### src/rtl/elevator_vga_pkg.sv
// Shared geometry, colour and timing constants for the elevator status screen.
// Every rectangle is half-open: [X0,X1) x [Y0,Y1), compared as unsigned 10-bit coordinates.
package elevator_vga_pkg;

  localparam int H_ACTIVE    = 640;
  localparam int V_ACTIVE    = 480;
  localparam int COLOR_W_DEF = 4;

  typedef struct packed {
    logic [COLOR_W_DEF-1:0] r;
    logic [COLOR_W_DEF-1:0] g;
    logic [COLOR_W_DEF-1:0] b;
  } rgb_t;

  localparam rgb_t RGB_BLACK    = '{r: 4'h0, g: 4'h0, b: 4'h0};
  localparam rgb_t RGB_GREEN    = '{r: 4'h0, g: 4'hF, b: 4'h0};
  localparam rgb_t RGB_DIM_BLUE = '{r: 4'h0, g: 4'h0, b: 4'h4};
  localparam rgb_t RGB_YELLOW   = '{r: 4'hF, g: 4'hF, b: 4'h0};
  localparam rgb_t RGB_GREY     = '{r: 4'h8, g: 4'h8, b: 4'h8};

  // Floor boxes stack upwards from the ground-floor box at y=400.
  localparam int BOX_X0    = 32;
  localparam int BOX_X1    = 96;
  localparam int BOX_Y0    = 400;
  localparam int BOX_H     = 64;
  localparam int BOX_PITCH = 80;

  localparam int R_UP        = 0;
  localparam int R_DN        = 1;
  localparam int R_DL        = 2;
  localparam int R_DR        = 3;
  localparam int R_DLE       = 4;
  localparam int R_DRE       = 5;
  localparam int NUM_REGIONS = 6;

  // Arrows, door panels, and the door-frame strips still drawn while the doors are open.
  localparam int REG_X0 [NUM_REGIONS] = '{160, 160, 320, 400, 320, 464};
  localparam int REG_X1 [NUM_REGIONS] = '{224, 224, 400, 480, 336, 480};
  localparam int REG_Y0 [NUM_REGIONS] = '{ 32, 112, 160, 160, 160, 160};
  localparam int REG_Y1 [NUM_REGIONS] = '{ 96, 176, 400, 400, 400, 400};

  function automatic int box_y0(input int idx);
    return BOX_Y0 - BOX_PITCH * idx;
  endfunction

endpackage

### src/rtl/elevator_pixel_gen_rect_hit.sv
// Combinational point-in-rectangle test against elaboration-time bounds.
module rect_hit #(
  parameter int X0 = 0,
  parameter int X1 = 0,
  parameter int Y0 = 0,
  parameter int Y1 = 0
) (
  input  logic [9:0] x,
  input  logic [9:0] y,
  output logic       hit
);

  int xi;
  int yi;

  // Bounds may go negative for tall floor stacks; such boxes never match.
  assign xi  = int'({22'd0, x});
  assign yi  = int'({22'd0, y});
  assign hit = (xi >= X0) && (xi < X1) && (yi >= Y0) && (yi < Y1);

endmodule

### src/rtl/elevator_pixel_gen.sv
// Two-stage pixel renderer for the elevator status screen; syncs are delayed to match RGB.
// Status inputs are shadowed on each vsync falling edge so a frame never tears.
module elevator_pixel_gen
  import elevator_vga_pkg::*;
#(
  parameter int NUM_FLOORS   = 4,
  parameter int FLOOR_W      = $clog2(NUM_FLOORS),
  parameter int COLOR_W      = COLOR_W_DEF,
  parameter int BLINK_FRAMES = 30
) (
  input  logic               clk,
  input  logic               rst_n,
  input  logic [9:0]         x_coord,
  input  logic [9:0]         y_coord,
  input  logic               display_enable,
  input  logic               hsync_in,
  input  logic               vsync_in,
  input  logic [FLOOR_W-1:0] current_floor,
  input  logic               moving_up,
  input  logic               moving_down,
  input  logic               door_open,
  output logic [COLOR_W-1:0] red,
  output logic [COLOR_W-1:0] green,
  output logic [COLOR_W-1:0] blue,
  output logic               hsync_out,
  output logic               vsync_out
);

  localparam int CNT_W = (BLINK_FRAMES > 1) ? $clog2(BLINK_FRAMES) : 1;

  logic [NUM_FLOORS-1:0]  floor_hit_d, floor_hit_q;
  logic [NUM_REGIONS-1:0] region_d, region_q;
  logic                   en_d1_q, hs_d1_q, vs_d1_q;
  logic                   hs_d2_q, vs_d2_q;
  rgb_t                   rgb_d, rgb_q;

  logic [FLOOR_W-1:0]     shadow_floor_d, shadow_floor_q;
  logic                   shadow_up_d, shadow_up_q;
  logic                   shadow_dn_d, shadow_dn_q;
  logic                   shadow_door_d, shadow_door_q;
  logic [CNT_W-1:0]       frame_cnt_d, frame_cnt_q;
  logic                   blink_d, blink_q;
  logic                   vs_fall;
  logic                   own_hit;

  for (genvar gi = 0; gi < NUM_FLOORS; gi++) begin : g_floor
    rect_hit #(
      .X0(BOX_X0), .X1(BOX_X1), .Y0(box_y0(gi)), .Y1(box_y0(gi) + BOX_H)
    ) u_hit (
      .x(x_coord), .y(y_coord), .hit(floor_hit_d[gi])
    );
  end

  for (genvar gr = 0; gr < NUM_REGIONS; gr++) begin : g_region
    rect_hit #(
      .X0(REG_X0[gr]), .X1(REG_X1[gr]), .Y0(REG_Y0[gr]), .Y1(REG_Y1[gr])
    ) u_hit (
      .x(x_coord), .y(y_coord), .hit(region_d[gr])
    );
  end

  // Frame boundary: stage-1 vsync copy is high while the live input has dropped.
  assign vs_fall = vs_d1_q & ~vsync_in;

  always_comb begin
    shadow_floor_d = shadow_floor_q;
    shadow_up_d    = shadow_up_q;
    shadow_dn_d    = shadow_dn_q;
    shadow_door_d  = shadow_door_q;
    frame_cnt_d    = frame_cnt_q;
    blink_d        = blink_q;
    if (vs_fall) begin
      shadow_floor_d = current_floor;
      shadow_up_d    = moving_up;
      shadow_dn_d    = moving_down;
      shadow_door_d  = door_open;
      if (frame_cnt_q == CNT_W'(BLINK_FRAMES - 1)) begin
        frame_cnt_d = '0;
        blink_d     = ~blink_q;
      end else begin
        frame_cnt_d = frame_cnt_q + 1'b1;
      end
    end
  end

  // Colour select in priority order; blanking always wins.
  always_comb begin
    own_hit = 1'b0;
    for (int i = 0; i < NUM_FLOORS; i++) begin
      if (floor_hit_q[i] && (int'(shadow_floor_q) == i)) own_hit = 1'b1;
    end
    rgb_d = RGB_BLACK;
    if (!en_d1_q) begin
      rgb_d = RGB_BLACK;
    end else if (own_hit) begin
      rgb_d = RGB_GREEN;
    end else if (|floor_hit_q) begin
      rgb_d = RGB_DIM_BLUE;
    end else if (region_q[R_UP] && shadow_up_q && blink_q) begin
      rgb_d = RGB_YELLOW;
    end else if (region_q[R_DN] && shadow_dn_q && blink_q) begin
      rgb_d = RGB_YELLOW;
    end else if (region_q[R_DL] || region_q[R_DR]) begin
      if (!shadow_door_q || region_q[R_DLE] || region_q[R_DRE]) rgb_d = RGB_GREY;
    end
  end

  always_ff @(posedge clk or negedge rst_n) begin
    if (!rst_n) begin
      floor_hit_q    <= '0;
      region_q       <= '0;
      en_d1_q        <= 1'b0;
      hs_d1_q        <= 1'b1;
      vs_d1_q        <= 1'b1;
      hs_d2_q        <= 1'b1;
      vs_d2_q        <= 1'b1;
      rgb_q          <= RGB_BLACK;
      shadow_floor_q <= '0;
      shadow_up_q    <= 1'b0;
      shadow_dn_q    <= 1'b0;
      shadow_door_q  <= 1'b0;
      frame_cnt_q    <= '0;
      blink_q        <= 1'b0;
    end else begin
      floor_hit_q    <= floor_hit_d;
      region_q       <= region_d;
      en_d1_q        <= display_enable;
      hs_d1_q        <= hsync_in;
      vs_d1_q        <= vsync_in;
      hs_d2_q        <= hs_d1_q;
      vs_d2_q        <= vs_d1_q;
      rgb_q          <= rgb_d;
      shadow_floor_q <= shadow_floor_d;
      shadow_up_q    <= shadow_up_d;
      shadow_dn_q    <= shadow_dn_d;
      shadow_door_q  <= shadow_door_d;
      frame_cnt_q    <= frame_cnt_d;
      blink_q        <= blink_d;
    end
  end

  // Bit replication keeps full scale at all-ones for any channel width.
  function automatic logic [COLOR_W-1:0] widen(input logic [COLOR_W_DEF-1:0] v);
    logic [COLOR_W-1:0] o;
    o = '0;
    for (int b = 0; b < COLOR_W; b++) o[COLOR_W-1-b] = v[COLOR_W_DEF-1-(b % COLOR_W_DEF)];
    return o;
  endfunction

  assign red       = widen(rgb_q.r);
  assign green     = widen(rgb_q.g);
  assign blue      = widen(rgb_q.b);
  assign hsync_out = hs_d2_q;
  assign vsync_out = vs_d2_q;

endmodule

### config.mk
export PLATFORM = ihp-sg13g2
export DESIGN_NAME = elevator_pixel_gen
export DESIGN_NICKNAME = d
export VERILOG_FILES = /design/src/rtl/elevator_vga_pkg.sv /design/src/rtl/elevator_pixel_gen_rect_hit.sv /design/src/rtl/elevator_pixel_gen.sv
export SDC_FILE = /design/constraint.sdc
export NUM_CORES = 1
export LEC_CHECK = 0
export ABC_AREA = 1
export BUFFER_PORTS_ARGS = -buffer_cell sg13g2_buf_2
export CORE_ASPECT_RATIO = 1.2
export CORE_MARGIN = 20
export CORE_UTILIZATION = 50
export DETAILED_ROUTE_END_ITERATION = 10
export PLACE_DENSITY = 0.81
export SETUP_SLACK_MARGIN = 0.15
export SYNTH_ARGS = -nofsm -noshare
export SYNTH_HDL_FRONTEND = slang
export SYNTH_SLANG_ARGS = --single-unit
### constraint.sdc
create_clock -name clk -period 1.05 [get_ports clk]
set_input_delay 0.105 -clock clk [delete_from_list [all_inputs] [get_ports clk]]
set_output_delay 0.105 -clock clk [all_outputs]
set_load 0.02 [all_outputs]
# Word-level counts from Yosys, hierarchy flattened
# Index checks and enable logic that the tools add are counted.
# Widths: inputs -> output; s select.
# totals
elab_cells	100
in_bits	30
reg_bits	38
out_inout_bits	14
# op_classes
bitwise	3
reduce_logical	41
magnitude_cmp	23
add_sub_neg	1
eq_ne	4
muxes	12
# ops
cell	count
$mux 12	7
$lt 10x9->1 const B	7
$ge 10x9->1 const B	5
$logic_and 1x1->1	34
$ge 10x8->1 const B	3
$lt 10x8->1 const B	3
$ge 10x6->1 const B	2
$lt 10x7->1 const B	2
$ge 10x7->1 const B	1
$add 5x1->5 const B	1
$eq 5x5->1 const B	1
$mux 5	1
$eq 2x2->1 const B	2
$mux 1	4
$reduce_or 4->1	1
$logic_or 1x1->1	3
$eq 2x1->1 const B	1
$logic_not 2->1	1
$not 1->1	2
$reduce_and 2->1	1
$and 1x1->1	1
$logic_not 1->1	1

# Depth between registers and ports, before layout
# Gate-level depths: netlist of run 1.
# logic_depth
depth_word	10
ltp_mapped	7
depth_no_buf	7

# Hierarchy
# A second synthesis of run 1 with hierarchy kept.
# hier_totals
cells_unflattened	262
hier_area_um2	3530.8
# modules_own_cells
mod	seq_area_each_um2	area_per_inst_um2	cells_each	n_inst
elevator_pixel_gen	1567.6	2182.7	105	1
rect_hit (g_floor[3].u_hit ...)	0.0	136.1	15	2
rect_hit (g_region[3].u_hit)	0.0	163.3	23	1
rect_hit (g_region[2].u_hit)	0.0	156.0	18	1
rect_hit (g_region[4].u_hit)	0.0	156.0	16	1
rect_hit (g_region[1].u_hit)	0.0	147.0	20	1
rect_hit (g_region[5].u_hit)	0.0	137.9	15	1
rect_hit (g_floor[2].u_hit)	0.0	121.6	14	1
rect_hit (g_floor[0].u_hit)	0.0	108.9	13	1
rect_hit (g_floor[1].u_hit)	0.0	85.3	8	1

# Worst setup path before layout of run 1
# No wires, ideal clock.
# synth_timing
path_kind	flip-flop to flip-flop
startpoint	register vs_d1_q
endpoint	register blink_q
path_slack_ps	308
required_ps	928
path_buffers	0
period_less_slack_ps	742
path_stages_with_launch	6
arrival_time_ps	620
setup_time_ps	122
cell_sequence	dfrbpq_1 > inv_2 > nand2_2 > nor2_2 > nand3_1 > xnor2_1
# synth_via
elab_chain_cells	2
# synth_rtl
element	line_no	source
from (decl)	elevator_pixel_gen.sv:33	logic en_d1_q, hs_d1_q, vs_d1_q;
from (signal assigned)	elevator_pixel_gen.sv:129	vs_d1_q <= vsync_in;
$and 1x1->1	elevator_pixel_gen.sv:63	assign vs_fall = vs_d1_q & ~vsync_in;
$reduce_and 2->1 (no line)	n/a	
to (signal assigned)	elevator_pixel_gen.sv:138	blink_q <= blink_d;
to (decl)	elevator_pixel_gen.sv:42	logic blink_d, blink_q;
# No other way between the ends.
# A chain may end at the register's enable or synchronous reset.

# Final worst setup path of run 1
# Same ends and word-level chain as after synthesis.

==> results of run 1 <==
## how the worst max path moves through the flow
stage | from | end | slack [ns] | depth (start not counted)
floorplan | vs_d1_q$_DFF_PN1_ | blink_q$_DFFE_PN0P_ | 0.31 | 5
global placement | y_coord[9] | region_q[4]$_DFF_PN0_ | 0.25 | 7
detailed placement | y_coord[9] | region_q[4]$_DFF_PN0_ | 0.23 | 7
CTS | vs_d1_q$_DFF_PN1_ | blink_q$_DFFE_PN0P_ | 0.21 | 5
global route | frame_cnt_q[2]$_DFFE_PN0P_ | blink_q$_DFFE_PN0P_ | 0.17 | 4
finish | vs_d1_q$_DFF_PN1_ | blink_q$_DFFE_PN0P_ | 0.23 | 5
## layout make-up
cell class / instances / area share
Multi-Input combinational cell: 116 / 0.305
Inverter: 32 / 0.0549
Clock buffer: 9 / 0.0395
Tie cell: 2 / 0.00439
Timing Repair Buffer: 45 / 0.122
Sequential cell: 32 / 0.474
## synth_stat cells
master,instances,area [sq um]
nand3b_1,1,12.7
inv_1,30,163
mux2_2,4,79.8
nor2_1,31,225
nand2_1,36,261
nor2_2,1,10.9
nand3_1,10,90.7
dfrbpq_1,32,1570
buf_1,6,43.5
tielo,1,7.26
inv_2,1,7.26
nor3_2,1,16.3
xnor2_1,2,29.0
nand2_2,1,10.9
nor2b_1,4,36.3
nand4_1,4,43.5
a21oi_1,10,90.7
nor3_1,5,45.4
nand2b_1,4,36.3
inv_4,1,10.9
o21ai_1,2,18.1
## flip-flops by register name, indices dropped and copies added (netlist names)
| signal | cells |
|---|---|
| hsync_out | 1 |
| shadow_up_q | 1 |
| shadow_floor_q | 2 |
| vsync_out | 1 |
| region_q | 6 |
| hs_d1_q | 1 |
| floor_hit_q | 4 |
| red | 2 |
| en_d1_q | 1 |
| blink_q | 1 |
| frame_cnt_q | 5 |
| shadow_door_q | 1 |
| green | 2 |
| vs_d1_q | 1 |
| blue | 2 |
| shadow_dn_q | 1 |
## layer usage
layer	wire (um)	part of all wire	vias up	GRT usage
Metal1	-	-	695	-
Metal3	1790	0.43	24	0.0647
Metal4	101	0.024	2	0
Metal5	0	0	-	0
Metal2	2260	0.54	473	0.127
## critical path: stages, from the launching register on
cell      delay (ns)
dfrbpq_1        0.18
inv_2           0.03
nand2_2         0.08
nor2_2          0.09
nand3_1         0.17
xnor2_1         0.15
## kinds of logic after synthesis
group | count (synthesis)
multiplexers | 4
other | 1
XOR/XNOR | 2
AO/OA/AOI/OAI | 12
flip-flops | 32
AND/OR/NAND/NOR | 98
buffers and inverters | 38
## power groups by stage
stage          Clock, mW  Sequential [mW]  Combinational [mW]
2_1_floorplan          0             1.92               0.216
4_1_cts            0.573             1.91               0.331
3_3_place_gp           0             1.93               0.314
3_5_place_dp           0             1.93               0.324
5_1_grt            0.614             1.92               0.370
6_report           0.560             1.91               0.331
## metrics by stage
step	worst slack [ns]	instance area, sq um
2_1_floorplan	0.308	2810
3_3_place_gp	0.250	3120
3_5_place_dp	0.234	3120
4_1_cts	0.209	3280
5_1_grt	0.169	3310
6_report	0.231	3310
## repair_timing
item                                   CTS  global route
hold buffers                             2             0
setup endpoints to repair                0             1
endpoints found under the hold margin    2             0
setup buffers                            0             3
==> impl_metrics.json, run 1 <==
{
  "combPwrFrac": 0.118,
  "dr.pass1.iters": 4,
  "avgRoutedWirePerCell_um": 17.6,
  "layout_commonest_cell": "nand2_1",
  "die_h_um": 122,
  "hold_path_class": "in2reg",
  "die_area_sq_um": 13200,
  "syn_to_final_growth_pct": 17.8,
  "final_cell_mix": "36 x nand2_1, 33 x buf_2, 32 x dfrbpq_1",
  "synth_area_per_cell_sq_um": 15.0,
  "reg2reg_to": "blink_q$_DFFE_PN0P_",
  "cts_tree": "done",
  "synth-seq-cells": 32,
  "pwr-share-clk": 0.200,
  "grt_pass1_vias": 1148,
  "timing.rr.start": "vs_d1_q$_DFF_PN1_",
  "clock-sinks": 32,
  "clockBufferDepth": 2,
  "rrSetupSlack_ns": 0.23,
  "fin_cells": 236,
  "hold_path_end": "vs_d1_q$_DFF_PN1_",
  "critPathKind": "reg2reg",
  "maxSlewHeadroom": 0.918,
  "p_seq_frac": 0.682,
  "drt_wl_total_um": 4150,
  "postSynthCellCount": 187,
  "fillers": 299,
  "rsz0062_at_grt": "no",
  "htree_levels": 3,
  "fin_nets": 268,
  "design.core.area_sq_um": 5410,
  "start_kind": "flip-flop",
  "start_util": 0.519,
  "place_inst": 222,
  "synth_compound_area_frac": 0.0388,
  "maxSlewViolCount": 0,
  "outcome": "completed",
  "drt_iter0_drc": 47,
  "synth-simple-area-share": 0.281,
  "hp-start": "vsync_in",
  "fin_crit_sh": 0.780,
  "ir_drop_mv": 7.95,
  "sw_frac_of_total": 0.173,
  "fin_skew_ns": 0.00445,
  "antenna_found_initial": 0,
  "synth_xor_area_frac": 0.0103,
  "antennaDiodeCount": 0,
  "grtUsageTotal": 0.0453,
  "routed_via_density": 5.06,
  "ant_nets": 0,
  "numPortBuffers": 33,
  "hold_violations": 0,
  "synthDistinctLibCells": 21,
  "end_kind": "flip-flop",
  "dp_hpwl_um": 3320,
  "whs_ns": 0.0165,
  "drv_fanout": 0,
  "post_cts_resized": 0,
  "yosysWarnings": 1,
  "rows": 21,
  "vias": 1194,
  "whs_path_depth": 2,
  "syn_area_sq_um": 2810,
  "synth_comb_area_leader": "simple AND/OR/NAND/NOR gates",
  "reg2reg_depth": 5,
  "maxCapViolCount": 0,
  "regArea_sq_um": 1570,
  "drive_gt1_frac": 0.216,
  "cts_inserted_buffers": 9,
  "p_sw_uw": 485,
  "finalSetupTns_ns": 0,
  "p_int_mw": 2.32,
  "io_pins": 44,
  "nWellTaps": 0,
  "dieWidth_um": 108,
  "grt_overflow": 0,
  "max_freq_mhz": 1220,
  "worstMarginPinSlew_ns": 0.205,
  "power_density_nw_per_um2": 848,
  "cts_root_buf": "buf_4",
  "grt_max_degree": 9,
  "setup_viol": 0,
  "cp.arrival_ns": 0.90,
  "clkTransAtPathRegs_ns": 0.04,
  "finalPower_mw": 2.80,
  "gp_congestion": 0.540,
  "synthMuxAreaShare": 0.0284,
  "grt_pass1_wl_um": 6540,
  "finish.utilization": 0.611,
  "p_leak_nw": 145,
  "drc": 0,
  "multiInputGateArea_sq_um": 1010,
  "yosysSeqAreaShare": 0.559,
  "min_period_ns": 0.819,
  "critical_path_required_ns": 1.13,
  "crit_fanout": 5,
  "clkLatencyLatePin_ns": 0.21
}
No activity file was read; power rests on OpenSTA's default activity.
==> inputs of run 2 (changes only) <==
clock period = 0.8 ns   (was 1.05 ns; I/O delays follow)
==> impl_metrics.json, run 2 (synthesized netlist as in run 1, its figures left out) <==
{
  "ant_nets": 0,
  "die_area_sq_um": 13200,
  "worstMarginPinSlew_ns": 0.198,
  "cts_tree": "done",
  "cts_inserted_buffers": 9,
  "combPwrFrac": 0.132,
  "clkLatencyLatePin_ns": 0.21,
  "maxCapViolCount": 0,
  "fin_skew_ns": 0.000615,
  "p_seq_frac": 0.674,
  "grtUsageTotal": 0.0496,
  "power_density_nw_per_um2": 1080,
  "whs_path_depth": 3,
  "fin_nets": 278,
  "rsz0062_at_grt": "yes",
  "cp.arrival_ns": 0.87,
  "rows": 21,
  "p_sw_uw": 669,
  "startpoint": "frame_cnt_q[2]$_DFFE_PN0P_",
  "end_kind": "flip-flop",
  "design.core.area_sq_um": 5410,
  "clkTransAtPathRegs_ns": 0.03,
  "timing.rr.start": "frame_cnt_q[2]$_DFFE_PN0P_",
  "routed_via_density": 5.12,
  "syn_to_final_growth_pct": 23.3,
  "hold_path_end": "shadow_floor_q[0]$_DFFE_PN0P_",
  "grt_max_degree": 9,
  "outcome": "completed",
  "regMostFlops": "region_q",
  "critical_path_required_ns": 0.89,
  "rrSetupSlack_ns": 0.02,
  "finalSetupTns_ns": 0,
  "ir_drop_mv": 5.90,
  "drt_iter0_drc": 62,
  "start_util": 0.519,
  "largest_register_ffs": 6,
  "p_leak_nw": 140,
  "drv_fanout": 0,
  "max_freq_mhz": 1280,
  "maxSlewHeadroom": 0.921,
  "drive_gt1_frac": 0.285,
  "gp_congestion": 0.529,
  "dp_hpwl_um": 3400,
  "antenna_found_initial": 0,
  "maxSlewViolCount": 0,
  "whs_ns": 0.0461,
  "placed_area_sq_um": 3140,
  "io_pins": 44,
  "dieWidth_um": 108,
  "grt_overflow": 0,
  "p_int_mw": 3.08,
  "vias": 1260,
  "clock-sinks": 32,
  "pwr-share-clk": 0.194,
  "finalInstanceArea_sq_um": 3460,
  "nWellTaps": 0,
  "reg2reg_to": "blink_q$_DFFE_PN0P_",
  "dr.pass1.iters": 4,
  "drc": 0,
  "cts_root_buf": "buf_4",
  "htree_levels": 3,
  "grt_pass1_vias": 1233,
  "hold_violations": 0,
  "finalPower_mw": 3.75,
  "die_h_um": 122,
  "final_cell_mix": "35 x buf_2, 33 x nand2_1, 29 x inv_1",
  "fin_crit_sh": 0.979,
  "avgRoutedWirePerCell_um": 18.0,
  "numPortBuffers": 33,
  "min_period_ns": 0.783,
  "sw_frac_of_total": 0.178,
  "start_kind": "flip-flop",
  "hold_path_class": "in2reg",
  "layout_commonest_cell": "buf_2",
  "critPathKind": "reg2reg",
  "top_regs": "region_q (6), frame_cnt_q (5), floor_hit_q (4)",
  "grt_pass1_wl_um": 7110,
  "antennaDiodeCount": 0,
  "crit_fanout": 3,
  "drt_wl_total_um": 4420,
  "reg2reg_depth": 4,
  "clockBufferDepth": 2,
  "hp-start": "current_floor[0]",
  "setup_viol": 0
}
-- run 2: area by class of cell --
| class | instances | area [sq um] |
|---|---|---|
| Fill cell | 280 | 1950 |
| Clock buffer | 9 | 131 |
| Timing Repair Buffer | 55 | 506 |
| Multi-Input combinational cell | 116 | 1050 |
| Sequential cell | 32 | 1570 |
| Tie cell | 2 | 14.5 |
| Inverter | 32 | 183 |
-- run 2: critical path, cell delays in order (launching register included) --
cell	delay, ns
dfrbpq_1	0.22
nand2_2	0.07
nor2_2	0.08
nand3_1	0.16
xnor2_1	0.13
-- run 2: power groups by stage --
stage	clock, mW	combinational, mW	sequential, mW
6_report	0.728	0.493	2.53
4_1_cts	0.742	0.472	2.52
5_1_grt	0.812	0.542	2.53
2_1_floorplan	0	0.284	2.52
3_3_place_gp	0	0.423	2.52
3_5_place_dp	0	0.434	2.53
-- run 2: through the flow --
step	setup slack [ns]	utilization	cells
floorplan	0.0631	-	188
finish	0.0166	0.640	246
detailed placement	0.0193	0.581	225
global placement	0.0613	0.581	225
global route	-0.0280	0.640	246
CTS	0.0497	0.629	243
-- run 2: how the worst max path moves through the flow --
| stage | to | depth (start not counted) |
|---|---|---|
| after global placement | floor_hit_q[3]$_DFF_PN0_ | 6 |
| after global routing | frame_cnt_q[3]$_DFFE_PN0P_ | 7 |
| final | blink_q$_DFFE_PN0P_ | 4 |
| after detailed placement | blink_q$_DFFE_PN0P_ | 4 |
| after floorplan | blink_q$_DFFE_PN0P_ | 5 |
| after CTS | blink_q$_DFFE_PN0P_ | 5 |
-- run 2: what timing repair did --
action | CTS | global route
cloned | 0 | 0
hold endpoints to repair | 3 | 0
endpoints found under the setup margin | 14 | 15
pin swaps | 4 | 8
hold buffers | 3 | 0
setup buffers | 6 | 3
resized for setup | 10 | 11
-- run 2: routing by layer --
layer	vias up	global-route usage	share of wire	wire, um
Metal1	720	-	-	-
Metal2	505	0.143	0.55	2410
Metal3	33	0.0684	0.41	1830
Metal4	2	0	0.038	166
Metal5	-	0	0.0027	12
==> inputs of run 3 (changes only) <==
PLACE_DENSITY = not set   (was 0.81)
PLACE_DENSITY_LB_ADDON = 0.15   (was not set)
==> impl_metrics.json, run 3 (synthesized netlist as in run 1, its figures left out) <==
{
  "outcome": "completed",
  "critPathBufInv": 1,
  "hold_path_class": "in2reg",
  "die_h_um": 122,
  "clockBufferDepth": 2,
  "io_pins": 44,
  "design.core.area_sq_um": 5410,
  "rows": 21,
  "drc": 0,
  "fin_skew_ns": 0.00194,
  "hold_violations": 0,
  "fin_crit_sh": 0.945,
  "dieWidth_um": 108,
  "syn_to_final_growth_pct": 22.4,
  "cts_root_buf": "buf_4",
  "critical_path_required_ns": 0.89,
  "cts_tree": "done",
  "critPathKind": "reg2reg",
  "cp.arrival_ns": 0.85,
  "p_leak_nw": 141,
  "grt_pass1_wl_um": 7280,
  "grt_overflow": 0,
  "start_kind": "flip-flop",
  "cts_inserted_buffers": 9,
  "maxSlewViolCount": 0,
  "numPortBuffers": 33,
  "max_freq_mhz": 1320,
  "drive_gt1_frac": 0.279,
  "dr.pass1.iters": 4,
  "power_density_nw_per_um2": 1080,
  "critPathMaxStageDelay_ns": 0.19,
  "layout_commonest_cell": "buf_2",
  "grt_pass1_vias": 1248,
  "drv_fanout": 0,
  "rsz0062_at_grt": "yes",
  "crit_fanout": 5,
  "rrSetupSlack_ns": 0.04,
  "worstMarginPinSlew_ns": 0.155,
  "clock-sinks": 32,
  "top_regs": "region_q (6), frame_cnt_q (5), floor_hit_q (4)",
  "gp_congestion": 0.535,
  "ant_nets": 0,
  "start_util": 0.519,
  "clkLatencyLatePin_ns": 0.21,
  "antenna_found_initial": 0,
  "final_cell_mix": "37 x buf_2, 36 x nand2_1, 30 x inv_1",
  "grt_max_degree": 9,
  "finish.utilization": 0.635,
  "maxSlewHeadroom": 0.938,
  "pre_cts_ws_ns": 0.0350,
  "htree_levels": 3,
  "antennaDiodeCount": 0,
  "slowest_stage": "dfrbpq_2",
  "dp_hpwl_um": 3540,
  "largest_register_ffs": 6,
  "ir_drop_mv": 14.5,
  "clkTransAtPathRegs_ns": 0.04,
  "cp_top_family": "simple AND/OR/NAND/NOR gates",
  "die_area_sq_um": 13200,
  "path_cells": "inv_2 -> nand2_2 -> nor2_2 -> nand3_1 -> xnor2_1",
  "routed_via_density": 5.40,
  "worst_slack_ns": 0.0437,
  "placed_area_sq_um": 3130,
  "nWellTaps": 0,
  "setup_viol": 0,
  "finalPower_mw": 3.73,
  "drt_wl_total_um": 4570,
  "fillers": 288,
  "min_period_ns": 0.756,
  "finalInstanceArea_sq_um": 3430,
  "drt_iter0_drc": 80,
  "fin_nets": 276,
  "vias": 1318,
  "end_kind": "flip-flop",
  "regMostFlops": "region_q",
  "maxCapViolCount": 0,
  "grtUsageTotal": 0.0510,
  "avgRoutedWirePerCell_um": 18.7
}
==> run 3: layout make-up <==
| type | count | area, sq um | area share |
|---|---|---|---|
| flip-flops and latches | 32 | 1580 | 0.459 |
| multi-input cells | 116 | 1030 | 0.300 |
| repair buffers | 53 | 503 | 0.146 |
| inverters | 32 | 181 | 0.0528 |
| clock buffers | 9 | 131 | 0.0380 |
| tie cells | 2 | 14.5 | 0.00423 |
==> run 3: what timing repair did <==
item,4_1_cts,5_1_grt
setup buffers,4,5
hold buffers,3,0
pin swaps,8,7
endpoints found under the hold margin,3,0
endpoints found under the setup margin,15,17
gates resized for setup,9,5
==> run 3: worst min-delay path: cells and delay by family <==
kind	cells	cell delay [ns]
buffers and inverters	1	0.06
and+or+nand+nor	1	0.06
AOI/OAI and AO/OA	1	0.03
==> run 3: path summary, 6_finish.rpt <==
check,end,cells after the start,start
max reg2reg,blink_q$_DFFE_PN0P_,5,vs_d1_q$_DFF_PN1_
min,shadow_floor_q[0]$_DFFE_PN0P_,3,current_floor[0]
min in group asynchronous,green[2]$_DFF_PN0_,1,rst_n
max,blink_q$_DFFE_PN0P_,5,vs_d1_q$_DFF_PN1_
min reg2reg,hsync_out$_DFF_PN1_,0,hs_d1_q$_DFF_PN1_
max in group asynchronous,shadow_floor_q[1]$_DFFE_PN0P_,2,rst_n
==> run 3: power by group <==
group,internal (mW),switching (mW)
combinational,0.222,0.250
sequential,2.43,0.0841
clock,0.410,0.325
total,3.07,0.659
==> run 3: through the flow <==
| stage | cells | TNS [ns] | hold slack, ns |
|---|---|---|---|
| after floorplan | 188 | 0 | 0.112 |
| after global routing | 244 | -0.115 | 0.0389 |
| after detailed placement | 223 | 0 | 0.173 |
| after CTS | 239 | 0 | 0.0448 |
| after global placement | 223 | 0 | 0.171 |
| final | 244 | 0 | 0.0509 |
==> run 3: per-layer routing <==
| metal | vias to the layer above | wire length (um) | global-route usage |
|---|---|---|---|
| Metal5 | - | 0 | 0 |
| Metal4 | 0 | 153 | 0 |
| Metal2 | 562 | 2570 | 0.143 |
| Metal3 | 40 | 1850 | 0.0729 |
| Metal1 | 716 | - | - |
